--- src/rtl/encoder_layer_2_attention_self_value_bias_sink.sv ---
// Value-bias sink: streams a bias tensor into a local buffer, then serves random reads.
// Optional macro VALUE_BIAS_SINK_CONTINUOUS_EN keeps accepting beats after the tensor is loaded.
module encoder_layer_2_attention_self_value_bias_sink #(
    parameter int VALUE_BIAS_TENSOR_SIZE_DIM_0  = 32,
    parameter int VALUE_BIAS_TENSOR_SIZE_DIM_1  = 1,
    parameter int VALUE_BIAS_PRECISION_0        = 16,
    parameter int VALUE_BIAS_PRECISION_1        = 3,
    parameter int VALUE_BIAS_PARALLELISM_DIM_0  = 1,
    parameter int VALUE_BIAS_PARALLELISM_DIM_1  = 1,
    parameter int IN_DEPTH = VALUE_BIAS_TENSOR_SIZE_DIM_0 / VALUE_BIAS_PARALLELISM_DIM_0
) (
    input  logic                                         clk,
    input  logic                                         rst,
    input  logic [VALUE_BIAS_PRECISION_0-1:0]            data_in [VALUE_BIAS_PARALLELISM_DIM_0*VALUE_BIAS_PARALLELISM_DIM_1],
    input  logic                                         data_in_valid,
    output logic                                         data_in_ready,
    input  logic                                         reload,
    output logic                                         loaded,
    input  logic [$clog2(VALUE_BIAS_TENSOR_SIZE_DIM_0)-1:0] rd_addr,
    output logic [VALUE_BIAS_PRECISION_0-1:0]            rd_data
);

    localparam int SIZE   = VALUE_BIAS_TENSOR_SIZE_DIM_0;
    localparam int PAR    = VALUE_BIAS_PARALLELISM_DIM_0;
    localparam int CNT_W  = $clog2(IN_DEPTH) + 1;
    localparam int ADDR_W = $clog2(SIZE);

    if ((SIZE % PAR) != 0 || VALUE_BIAS_TENSOR_SIZE_DIM_1 < 1 ||
        VALUE_BIAS_PRECISION_1 >= VALUE_BIAS_PRECISION_0) begin : g_cfg_check
        $error("value bias sink: inconsistent tensor/precision parameters");
    end

    typedef enum logic {LOAD, DONE} state_t;

    state_t                            state;
    logic [CNT_W-1:0]                  beat_cnt;
    logic [VALUE_BIAS_PRECISION_0-1:0] buffer [SIZE];
    logic [ADDR_W-1:0]                 wr_addr [PAR];
    logic                              accept;
    logic                              last_beat;

`ifdef VALUE_BIAS_SINK_CONTINUOUS_EN
    assign data_in_ready = 1'b1;
`else
    assign data_in_ready = (state == LOAD);
`endif

    // A reload in the same cycle as a beat always wins; the beat is dropped.
    assign accept    = data_in_valid && data_in_ready && !reload;
    assign last_beat = (beat_cnt == CNT_W'(IN_DEPTH - 1));

    always_comb begin
        for (int j = 0; j < PAR; j++) begin
            wr_addr[j] = ADDR_W'(int'(beat_cnt) * PAR + j);
        end
    end

    // Buffer has no reset so a reload or reset only restarts the fill order.
    always_ff @(posedge clk) begin
        if (accept) begin
            for (int j = 0; j < PAR; j++) begin
                buffer[wr_addr[j]] <= data_in[j];
            end
        end
    end

    always_ff @(posedge clk or posedge rst) begin
        if (rst) begin
            state    <= LOAD;
            beat_cnt <= '0;
            loaded   <= 1'b0;
            rd_data  <= '0;
        end else begin
            rd_data <= (int'(rd_addr) < SIZE) ? buffer[rd_addr] : '0;
            case (state)
                LOAD: begin
                    if (reload) begin
                        beat_cnt <= '0;
                    end else if (accept) begin
                        if (last_beat) begin
                            beat_cnt <= '0;
                            state    <= DONE;
                            loaded   <= 1'b1;
                        end else begin
                            beat_cnt <= beat_cnt + 1'b1;
                        end
                    end
                end
                DONE: begin
                    if (reload) begin
                        state    <= LOAD;
                        beat_cnt <= '0;
                        loaded   <= 1'b0;
                    end
`ifdef VALUE_BIAS_SINK_CONTINUOUS_EN
                    else if (accept) begin
                        beat_cnt <= last_beat ? '0 : beat_cnt + 1'b1;
                    end
`endif
                end
                default: state <= LOAD;
            endcase
        end
    end

endmodule

--- config.mk ---
export PLATFORM = asap7
export DESIGN_NAME = encoder_layer_2_attention_self_value_bias_sink
export DESIGN_NICKNAME = d
export VERILOG_FILES = /design/src/rtl/encoder_layer_2_attention_self_value_bias_sink.sv
export SDC_FILE = /design/constraint.sdc
export NUM_CORES = 1
export LEC_CHECK = 0
export BUFFER_PORTS_ARGS = -buffer_cell BUFx2_ASAP7_75t_R
export CORE_ASPECT_RATIO = 1.25
export CORE_UTILIZATION = 30
export CORNER = TC
export DETAILED_ROUTE_END_ITERATION = 12
export GPL_TIMING_DRIVEN = 0
export MAX_ROUTING_LAYER = M5
export PLACE_DENSITY = 0.43
export RECOVER_POWER = 100
export SYNTH_ARGS = -nofsm -noshare
export SYNTH_HDL_FRONTEND = slang
export SYNTH_SLANG_ARGS = --single-unit
export TNS_END_PERCENT = 100
--- constraint.sdc ---
# times in ps, capacitances in fF
create_clock -name clk -period 430 [get_ports clk]
set_clock_uncertainty 10 [all_clocks]
set_input_delay 0 -clock clk [delete_from_list [all_inputs] [get_ports clk]]
set_output_delay 0 -clock clk [all_outputs]
set_load 1 [all_outputs]
==> results.txt, run 1 <==
----------------------------------------------------
[GRT]
  Sum of overflow across all layers after global routing ... 0
  Global routing M3 resource utilization ... 0.275
  M4 track utilization from global routing ... 0.0187
  M2 demand-to-capacity share in global routing ... 0.252
  Vias in the first global route ... around 24000
  First-pass GRT wire length ... between 15000 and 20000 um
  Pin count of the biggest net entering global routing ... 25
  GR Util All Layers ... 0.152
  Most used routing layer in global routing ... M3

[Synth]
  Number of standard cells after synthesis ... 2830
  Synth Warn # ... 1
  Avg Synthesized Cell Area ... about 0.13 um^2
  Synthesized-area fraction occupied by ao, oa, aoi and oai cells ... 0.229
  Syn Std Cell Area ... 356 um^2
  Area share of xor/xnor cells in the synthesized design ... 0.00135
  Synth cell types ... 30
  Dominant synthesized flop cell ... DFFHQNx1_ASAP7_75t_R
  Post-synthesis sequential element count ... about 540
  Dominant combinational cell family by area after synthesis ... simple AND/OR/NAND/NOR gates
  Basic-gate share of the synthesized area counting and, or, nand and nor cells ... 0.231
  Fraction of registers with async set/reset ... 0.0448
  Arithmetic-cell share of the synthesized area counting full adders, half adders and majority gates ... 0
  Fraction of the yosys area taken by sequential cells ... 0.445

[Pwr]
  PnR Total Power ... 3.21 mW
  Leakage component of the power ... 366 nW
  Clock share of power ... 0.355
  Internal cell power ... 2.36 mW
  Psw ... around 0.85 mW
  Flop pwr share ... 0.510
  Combinational group share of total power ... 0.135
  Switching share of total power ... 0.265
  Cell Pwr Density ... just over 8000 nW/um^2
  Worst vdd rail ir drop ... 0.00344 V

[Setup path]
  Crit path arrival time ... around 500 ps
  Kind of end point of the critical path ... register
  Origin of the critical flop-to-flop path ... beat_cnt[0]$_DFFE_PP0P_
  Top fanout value on the critical path ... 10
  CP startpoint kind ... register
  Worst Setup Path Type ... reg2reg
  Critical path required time ... 515 ps
  Crit path launch ... beat_cnt[0]$_DFFE_PP0P_

[STA]
  Setup violation total in the final timing report ... 0
  Setup repair after global routing missed its margin ... no
  Transition at the pin with the smallest max-transition slack ... around 140 ps
  Maximum operating frequency ... between 2000 and 2500 MHz
  Post-layout min period ... about 410 ps
  Final Hold Violating Endpoints ... 0
  Final-layout setup total negative slack ... 0 ps
  Max-slew violation total from the final report ... 0
  Crit share post-route ... 0.965
  Max-Slew Margin vs Limit ... 0.549

[Route]
  Detailed Route WL ... approximately 13000 um
  Antenna violation net count after detailed routing ... 0
  Average wire per standard cell ... just under 4 um
  Number of DRC violations after detailed-routing iteration 0 ... about 600
  Number of design rule violations left after detail routing ... 0
  First-pass DRT Iterations ... 6
  Vias per cell ... between 7 and 8
  Via total after detailed routing ... 27569

[Floorplan]
  Die boundary height ... 40.5 um
  Core area ... 1180 um^2
  Number of ports placed on the die boundary ... 43
  Starting Density ... 0.302
  DIE WIDTH ... between 30 and 40 um
  Number of core rows ... 142
  Overall die area ... around 1300 um^2

[Cells and area]
  Multi-input combinational cell area ... around 160 um^2
  Syn-to-layout area delta ... 10.5%
  Fill cells ... approximately 5600
  Final core occ ... 0.333
  Diode insertion count for antenna repair ... 0
  Net count of the finished layout ... slightly above 3000
  Reg area ... 158 um^2
  Final Instance Count excl. Fillers ... between 3000 and 4000
  Share of final-layout standard cells stronger than drive strength 1 ... 0.273

[Clock network]
  Clock sink count ... ~540
  Deepest level of the CTS H-tree ... 1
  Clock network latency to the later pin of the worst-skew pair ... ~110 ps
  Count of buffers added by post-CTS timing repair for setup ... 0
  TritonCTS clock tree ... done
  Buffer depth of the longest clock path ... 3
  CTS clock-pin slew for the worst setup and hold paths ... around 20 ps
  Total CTS buffers ... 31
  Root cell of the clock tree ... BUFx8_ASAP7_75t_R

[Status]
  Run status ... completed

[Place]
  Number of instances in the placed design ... between 3000 and 4000
  Port bufs ... 39
  Final HPWL DP ... just under 10000 um
  Gp weighted congestion ... 0.713

[Min path]
  Path type of the worst min-delay path ... in2reg
  Startpoint of the lowest-slack hold path ... data_in[13]

[Run]
  Max-Cap Viols ... 0

----------------------------------------------------
power groups by stage:
stage | logic [mW] | clock network (mW) | registers [mW]
3_5_place_dp | 0.404 | 0 | 1.69
2_1_floorplan | 0.295 | 0 | 1.68
5_1_grt | 0.447 | 1.18 | 1.64
3_3_place_gp | 0.403 | 0 | 1.69
4_1_cts | 0.430 | 1.14 | 1.64
6_report | 0.434 | 1.14 | 1.64
cells by family (layout without fill, tap and decap cells):
group,Yosys count,after routing
xor gates and xnor gates,3,3
DFF,536,536
buffers and inverters,536,788
and+or+nand+nor,926,926
AOI/OAI and AO/OA,828,828
other,1,24
worst max-delay path, stage by stage, from the launching register on:
cell and delay (ps):
DFFASRHQNx1_ASAP7_75t_R 75, INVx1_ASAP7_75t_R 33, AND5x2_ASAP7_75t_R 76, BUFx3_ASAP7_75t_R 50
BUFx3_ASAP7_75t_R 43, AND3x1_ASAP7_75t_R 33, BUFx2_ASAP7_75t_R 18, AO21x1_ASAP7_75t_R 14
BUFx2_ASAP7_75t_R 17
metrics by stage:
stage	cell area [um^2]	worst slack [ps]	hold WS [ps]
final	393	15.2	9.67
after global routing	393	11.9	2.33
after CTS	394	10.1	0.432
after detailed placement	370	25.4	35.0
after global placement	370	26.2	33.9
after floorplan	357	136	8.52
state kept, by name, summed over array words and instances, names as in the netlist:
name / cells
rd_data: 16
beat_cnt: 6
state: 1
buffer: 512
loaded: 1
placed cells by master, fill, tap and decap left out, types with 2 or more instances in the layout:
master                   count
BUFx12f_ASAP7_75t_R          5
OA211x2_ASAP7_75t_R        213
BUFx4f_ASAP7_75t_R           6
AO21x1_ASAP7_75t_R         505
OR3x1_ASAP7_75t_R           56
AOI22x1_ASAP7_75t_R          2
AND2x2_ASAP7_75t_R          29
OR5x1_ASAP7_75t_R            3
XNOR2x2_ASAP7_75t_R          3
NOR2x1_ASAP7_75t_R         275
DFFASRHQNx1_ASAP7_75t_R     24
BUFx16f_ASAP7_75t_R         28
INVx3_ASAP7_75t_R            7
AO221x1_ASAP7_75t_R         11
BUFx2_ASAP7_75t_R          431
AO33x2_ASAP7_75t_R          15
INVx1_ASAP7_75t_R          271
BUFx10_ASAP7_75t_R           4
AND3x1_ASAP7_75t_R         215
BUFx3_ASAP7_75t_R           27
TIEHIx1_ASAP7_75t_R         24
AND4x1_ASAP7_75t_R           2
AND5x1_ASAP7_75t_R           3
BUFx8_ASAP7_75t_R            3
DFFHQNx1_ASAP7_75t_R       512
OR4x1_ASAP7_75t_R           29
INVx2_ASAP7_75t_R            2
AO32x1_ASAP7_75t_R           7
NAND2x1_ASAP7_75t_R        313
OAI21x1_ASAP7_75t_R          5
OA21x2_ASAP7_75t_R          70
cell usage after synthesis, types with 2 or more instances:
cell	number	area, um^2
DFFHQNx1_ASAP7_75t_R	512	149
AO21x1_ASAP7_75t_R	505	44.2
NAND2x1_ASAP7_75t_R	313	27.4
NOR2x1_ASAP7_75t_R	275	24.1
INVx1_ASAP7_75t_R	271	11.9
AND3x1_ASAP7_75t_R	215	18.8
OA211x2_ASAP7_75t_R	213	24.8
BUFx2_ASAP7_75t_R	200	14.6
OA21x2_ASAP7_75t_R	70	7.14
OR3x1_ASAP7_75t_R	56	4.90
BUFx3_ASAP7_75t_R	54	4.72
OR4x1_ASAP7_75t_R	29	2.96
DFFASRHQNx1_ASAP7_75t_R	24	9.10
AND2x2_ASAP7_75t_R	21	1.84
AO33x2_ASAP7_75t_R	15	2.19
AO221x1_ASAP7_75t_R	11	1.60
AND2x4_ASAP7_75t_R	8	1.17
AO32x1_ASAP7_75t_R	7	0.816
BUFx12f_ASAP7_75t_R	5	1.31
OAI21x1_ASAP7_75t_R	5	0.583
AND5x1_ASAP7_75t_R	3	0.350
BUFx4f_ASAP7_75t_R	3	0.350
OR5x1_ASAP7_75t_R	3	0.350
XNOR2x2_ASAP7_75t_R	3	0.481
AND4x1_ASAP7_75t_R	2	0.204
AOI22x1_ASAP7_75t_R	2	0.292
INVx2_ASAP7_75t_R	2	0.117
per-layer routing:
metal | vias up | routed length, um
M1 | 9930 | -
M3 | 1467 | 7370
M7 | - | 0
M4 | 117 | 825
M2 | 16055 | 5060
M5 | 0 | 192
M6 | 0 | 0
final cells by class:
type / instances / share of cell area
multi-input cells: 1757 / 0.417
flip-flops and latches: 536 / 0.403
plain buffers: 263 / 0.0527
repair buffers: 194 / 0.0360
inverters: 273 / 0.0304
clock buffers: 49 / 0.0301
well taps: 356 / 0.0264
tie cells: 24 / 0.00267
clock inverters: 9 / 0.00193
worst paths after layout:
kind	end	slack, ps	cells past startpoint
max	buffer[1][15]$_DFFE_PP_	15	8
min	buffer[4][13]$_DFFE_PP_	10	8
max reg2reg	buffer[1][15]$_DFFE_PP_	15	8
min reg2reg	buffer[15][11]$_DFFE_PP_	44	1
max in group asynchronous	rd_data[1]$_DFF_PP0_	337	9
min in group asynchronous	state$_DFF_PP0_	20	9
what timing repair did:
item | 4_1_cts | 5_1_grt
hold buffers | 155 | 0
resized for setup | 0 | 2
endpoints found under the setup margin | 0 | 2
endpoints found under the hold margin | 560 | 0
Power figures use the tool's default switching activity.
==> run 2, diff against run 1 <==
--- a/config.mk
+++ b/config.mk
@@ -7,12 +7,12 @@
 export LEC_CHECK = 0
 export BUFFER_PORTS_ARGS = -buffer_cell BUFx2_ASAP7_75t_R
 export CORE_ASPECT_RATIO = 1.25
-export CORE_UTILIZATION = 30
+export CORE_UTILIZATION = 40
 export CORNER = TC
 export DETAILED_ROUTE_END_ITERATION = 12
 export GPL_TIMING_DRIVEN = 0
 export MAX_ROUTING_LAYER = M5
-export PLACE_DENSITY = 0.43
+export PLACE_DENSITY = 0.54
 export RECOVER_POWER = 100
 export SYNTH_ARGS = -nofsm -noshare
 export SYNTH_HDL_FRONTEND = slang
==> results.txt, run 2 (synthesis results as in run 1) <==
----------------------------------------------------
[Status]
  Run status ... completed

[Setup path]
  Worst R2R Path Depth ... 8 (unchanged)
  Largest delay share family, worst path ... buffers and inverters
  Critical Path Most Common Cell ... BUFx2_ASAP7_75t_R
  Crit path launch ... beat_cnt[0]$_DFFE_PP0P_
  Combined buffer and inverter count along the critical path ... 5 (unchanged)
  Worst Setup Path Type ... reg2reg
  Top fanout value on the critical path ... 10 (unchanged)
  Reg2Reg Setup Slack ... 7 ps (-8 ps)
  Reg2reg end ... buffer[1][15]$_DFFE_PP_
  Ordered cell list for the critical path ... INVx1, AND5x2, BUFx3, BUFx2, AND3x1, BUFx2, AO21x1, BUFx2
  CP startpoint kind ... register
  Slowest Stage Delay on Critical Path ... 75 ps (about the same)
  Critical path required time ... 507 ps (-7 ps)
  Kind of end point of the critical path ... register
  Crit path arrival time ... 500 ps (about the same)
  Slowest library cell on the worst path ... DFFASRHQNx1_ASAP7_75t_R
  Origin of the critical flop-to-flop path ... beat_cnt[0]$_DFFE_PP0P_
  Depth of the critical timing path with buffers and inverters included ... 8 (unchanged)

[Pwr]
  Psw ... 0.825 mW (-3.0%)
  Internal cell power ... 2.36 mW (+0.16%)
  Worst vdd rail ir drop ... 0.00398 V (+16%)
  Switching share of total power ... 0.259 (-0.00626)
  PnR Total Power ... 3.19 mW (-0.68%)
  Cell Pwr Density ... 8150 nW/um^2 (about the same)
  Combinational group share of total power ... 0.135 (about the same)
  Flop pwr share ... 0.513 (+0.003)
  Clock share of power ... 0.352 (-0.003)
  Leakage component of the power ... 364 nW (-0.38%)

[Min path]
  Hold Path Sink ... buffer[5][5]$_DFFE_PP_
  Path type of the worst min-delay path ... in2reg
  Number of instances on the worst hold path ... 7 (-1)
  Startpoint of the lowest-slack hold path ... data_in[5]

[Route]
  First-pass DRT Iterations ... 8 (+2)
  Detailed Route WL ... 12400 um (-7.4%)
  Antenna violation net count after detailed routing ... 0 (unchanged)
  Number of DRC violations after detailed-routing iteration 0 ... 720 (+20%)
  Via total after detailed routing ... 27592 (+0.083%)
  Number of design rule violations left after detail routing ... 0 (unchanged)
  Vias per cell ... 8.14 (+2.1%)
  Average wire per standard cell ... 3.67 um (-5.5%)

[Floorplan]
  Number of core rows ... 123 (-13%)
  Number of ports placed on the die boundary ... 43 (unchanged)
  Die boundary height ... 35.4 um (-13%)
  Starting Density ... 0.403 (+0.101)
  DIE WIDTH ... 28.7 um (-13%)
  Overall die area ... 1010 um^2 (-24%)
  Core area ... 884 um^2 (-25%)

[STA]
  Post-layout min period ... 423 ps (+8.36 ps)
  Setup violation total in the final timing report ... 0 (unchanged)
  Transition at the pin with the smallest max-transition slack ... 144 ps (-0.449 ps)
  Final Hold Violating Endpoints ... 0 (unchanged)
  Max-Slew Margin vs Limit ... 0.551 (+0.00140)
  Max-slew violation total from the final report ... 0 (unchanged)
  Final-layout setup total negative slack ... 0 ps (unchanged)
  Maximum operating frequency ... 2360 MHz (-2.0%)
  Setup repair after global routing missed its margin ... no
  Crit share post-route ... 0.984 (+0.0194)

[Clock network]
  Buffer depth of the longest clock path ... 3 (unchanged)
  Total CTS buffers ... 29 (-6.5%)
  Resized cells post-CTS ... 0 (unchanged)
  CTS clock-pin slew for the worst setup and hold paths ... 19 ps (about the same)
  Root cell of the clock tree ... BUFx8_ASAP7_75t_R
  Clock sink count ... 536 (unchanged)
  TritonCTS clock tree ... done
  Clock network latency to the later pin of the worst-skew pair ... 107 ps (-3 ps)
  Deepest level of the CTS H-tree ... 1 (unchanged)

[Place]
  Number of instances in the placed design ... 3200 (-1.5%)
  Gp weighted congestion ... 0.748 (+4.8%)
  Port bufs ... 39 (unchanged)
  Final HPWL DP ... 9110 um (-6.3%)

[GRT]
  Sum of overflow across all layers after global routing ... 0 (unchanged)
  First-pass GRT wire length ... 16700 um (-6.7%)
  Pin count of the biggest net entering global routing ... 25 (unchanged)
  Vias in the first global route ... 23653 (-0.70%)
  GR Util All Layers ... 0.184 (+0.0312)

[Run]
  Max-Cap Viols ... 0 (unchanged)

[Cells and area]
  Diode insertion count for antenna repair ... 0 (unchanged)
  Final Instance Count excl. Fillers ... 3391 (-2.0%)
  Share of final-layout standard cells stronger than drive strength 1 ... 0.268 (-0.00519)
  Leading cell types in the layout, fill and taps excluded ... DFFHQNx1_ASAP7_75t_R, AO21x1_ASAP7_75t_R, BUFx2_ASAP7_75t_R
  Net count of the finished layout ... 3086 (-0.61%)
  Largest register FFs ... 512 (unchanged)
  Most frequent standard cell in the layout excluding fill and tap cells ... DFFHQNx1_ASAP7_75t_R
  Syn-to-layout area delta ... 9.75%

----------------------------------------------------
run 2: cell count changes in the layout (fill, tap and decap cells not counted), sizes merged:
| cell | before | now |
|---|---|---|
| BUF | 506 | 488 |
| INV | 282 | 277 |
| CKINVDC | 0 | 1 |
run 2: layout make-up:
type | instances | area [um^2]
clock buffer | 48 | 12.0
fill | 4538 | 493
tap | 308 | 8.98
multi-input combinational | 1757 | 164
inverter | 273 | 12.0
tie | 24 | 1.05
buffer | 263 | 20.7
sequential | 536 | 158
clock inverter | 5 | 0.671
timing repair buffer | 177 | 12.9
run 2: per-stage QoR:
stage | hold WS [ps] | area (um^2) | setup slack, ps | util
2_1_floorplan | 8.52 | 357 | 136 | -
3_3_place_gp | 34.3 | 369 | 49.8 | 0.417
3_5_place_dp | 34.6 | 369 | 46.8 | 0.417
4_1_cts | 0.113 | 392 | 14.7 | 0.443
5_1_grt | 0.237 | 391 | 3.58 | 0.442
6_report | 4.24 | 391 | 6.83 | 0.442
run 2: worst max path at each step:
stage | end | slack, ps
6_report | buffer[1][15]$_DFFE_PP_ | 7
5_1_grt | buffer[1][15]$_DFFE_PP_ | 4
4_1_cts | buffer[1][15]$_DFFE_PP_ | 15
3_5_place_dp | buffer[28][11]$_DFFE_PP_ | 47
3_3_place_gp | buffer[28][11]$_DFFE_PP_ | 50
2_1_floorplan | buffer[30][12]$_DFFE_PP_ | 136
run 2: tightest hold or removal path, delay by kind of cell:
family / cells / cell delay (ps)
buffers and inverters: 5 / 96
AND/OR/NAND/NOR: 1 / 18
AO/OA/AOI/OAI: 1 / 17
run 2: repair_timing:
action / 4_1_cts / 5_1_grt
hold buffers: 138 / 0
hold endpoints to repair: 560 / 0
setup buffers: 0 / 0
run 2: per-layer routing:
layer,wire [um],track usage,up-vias
M1,-,-,9889
M3,6370,0.310,1797
M7,0,-,-
M6,0,-,0
M5,505,0.0367,0
M2,4430,0.302,15663
M4,1140,0.0335,243
run 2: power by group through the flow:
stage | combinational, mW | clock [mW] | sequential [mW]
2_1_floorplan | 0.295 | 0 | 1.68
3_3_place_gp | 0.397 | 0 | 1.69
3_5_place_dp | 0.399 | 0 | 1.69
4_1_cts | 0.422 | 1.12 | 1.64
5_1_grt | 0.439 | 1.16 | 1.64
6_report | 0.429 | 1.12 | 1.63
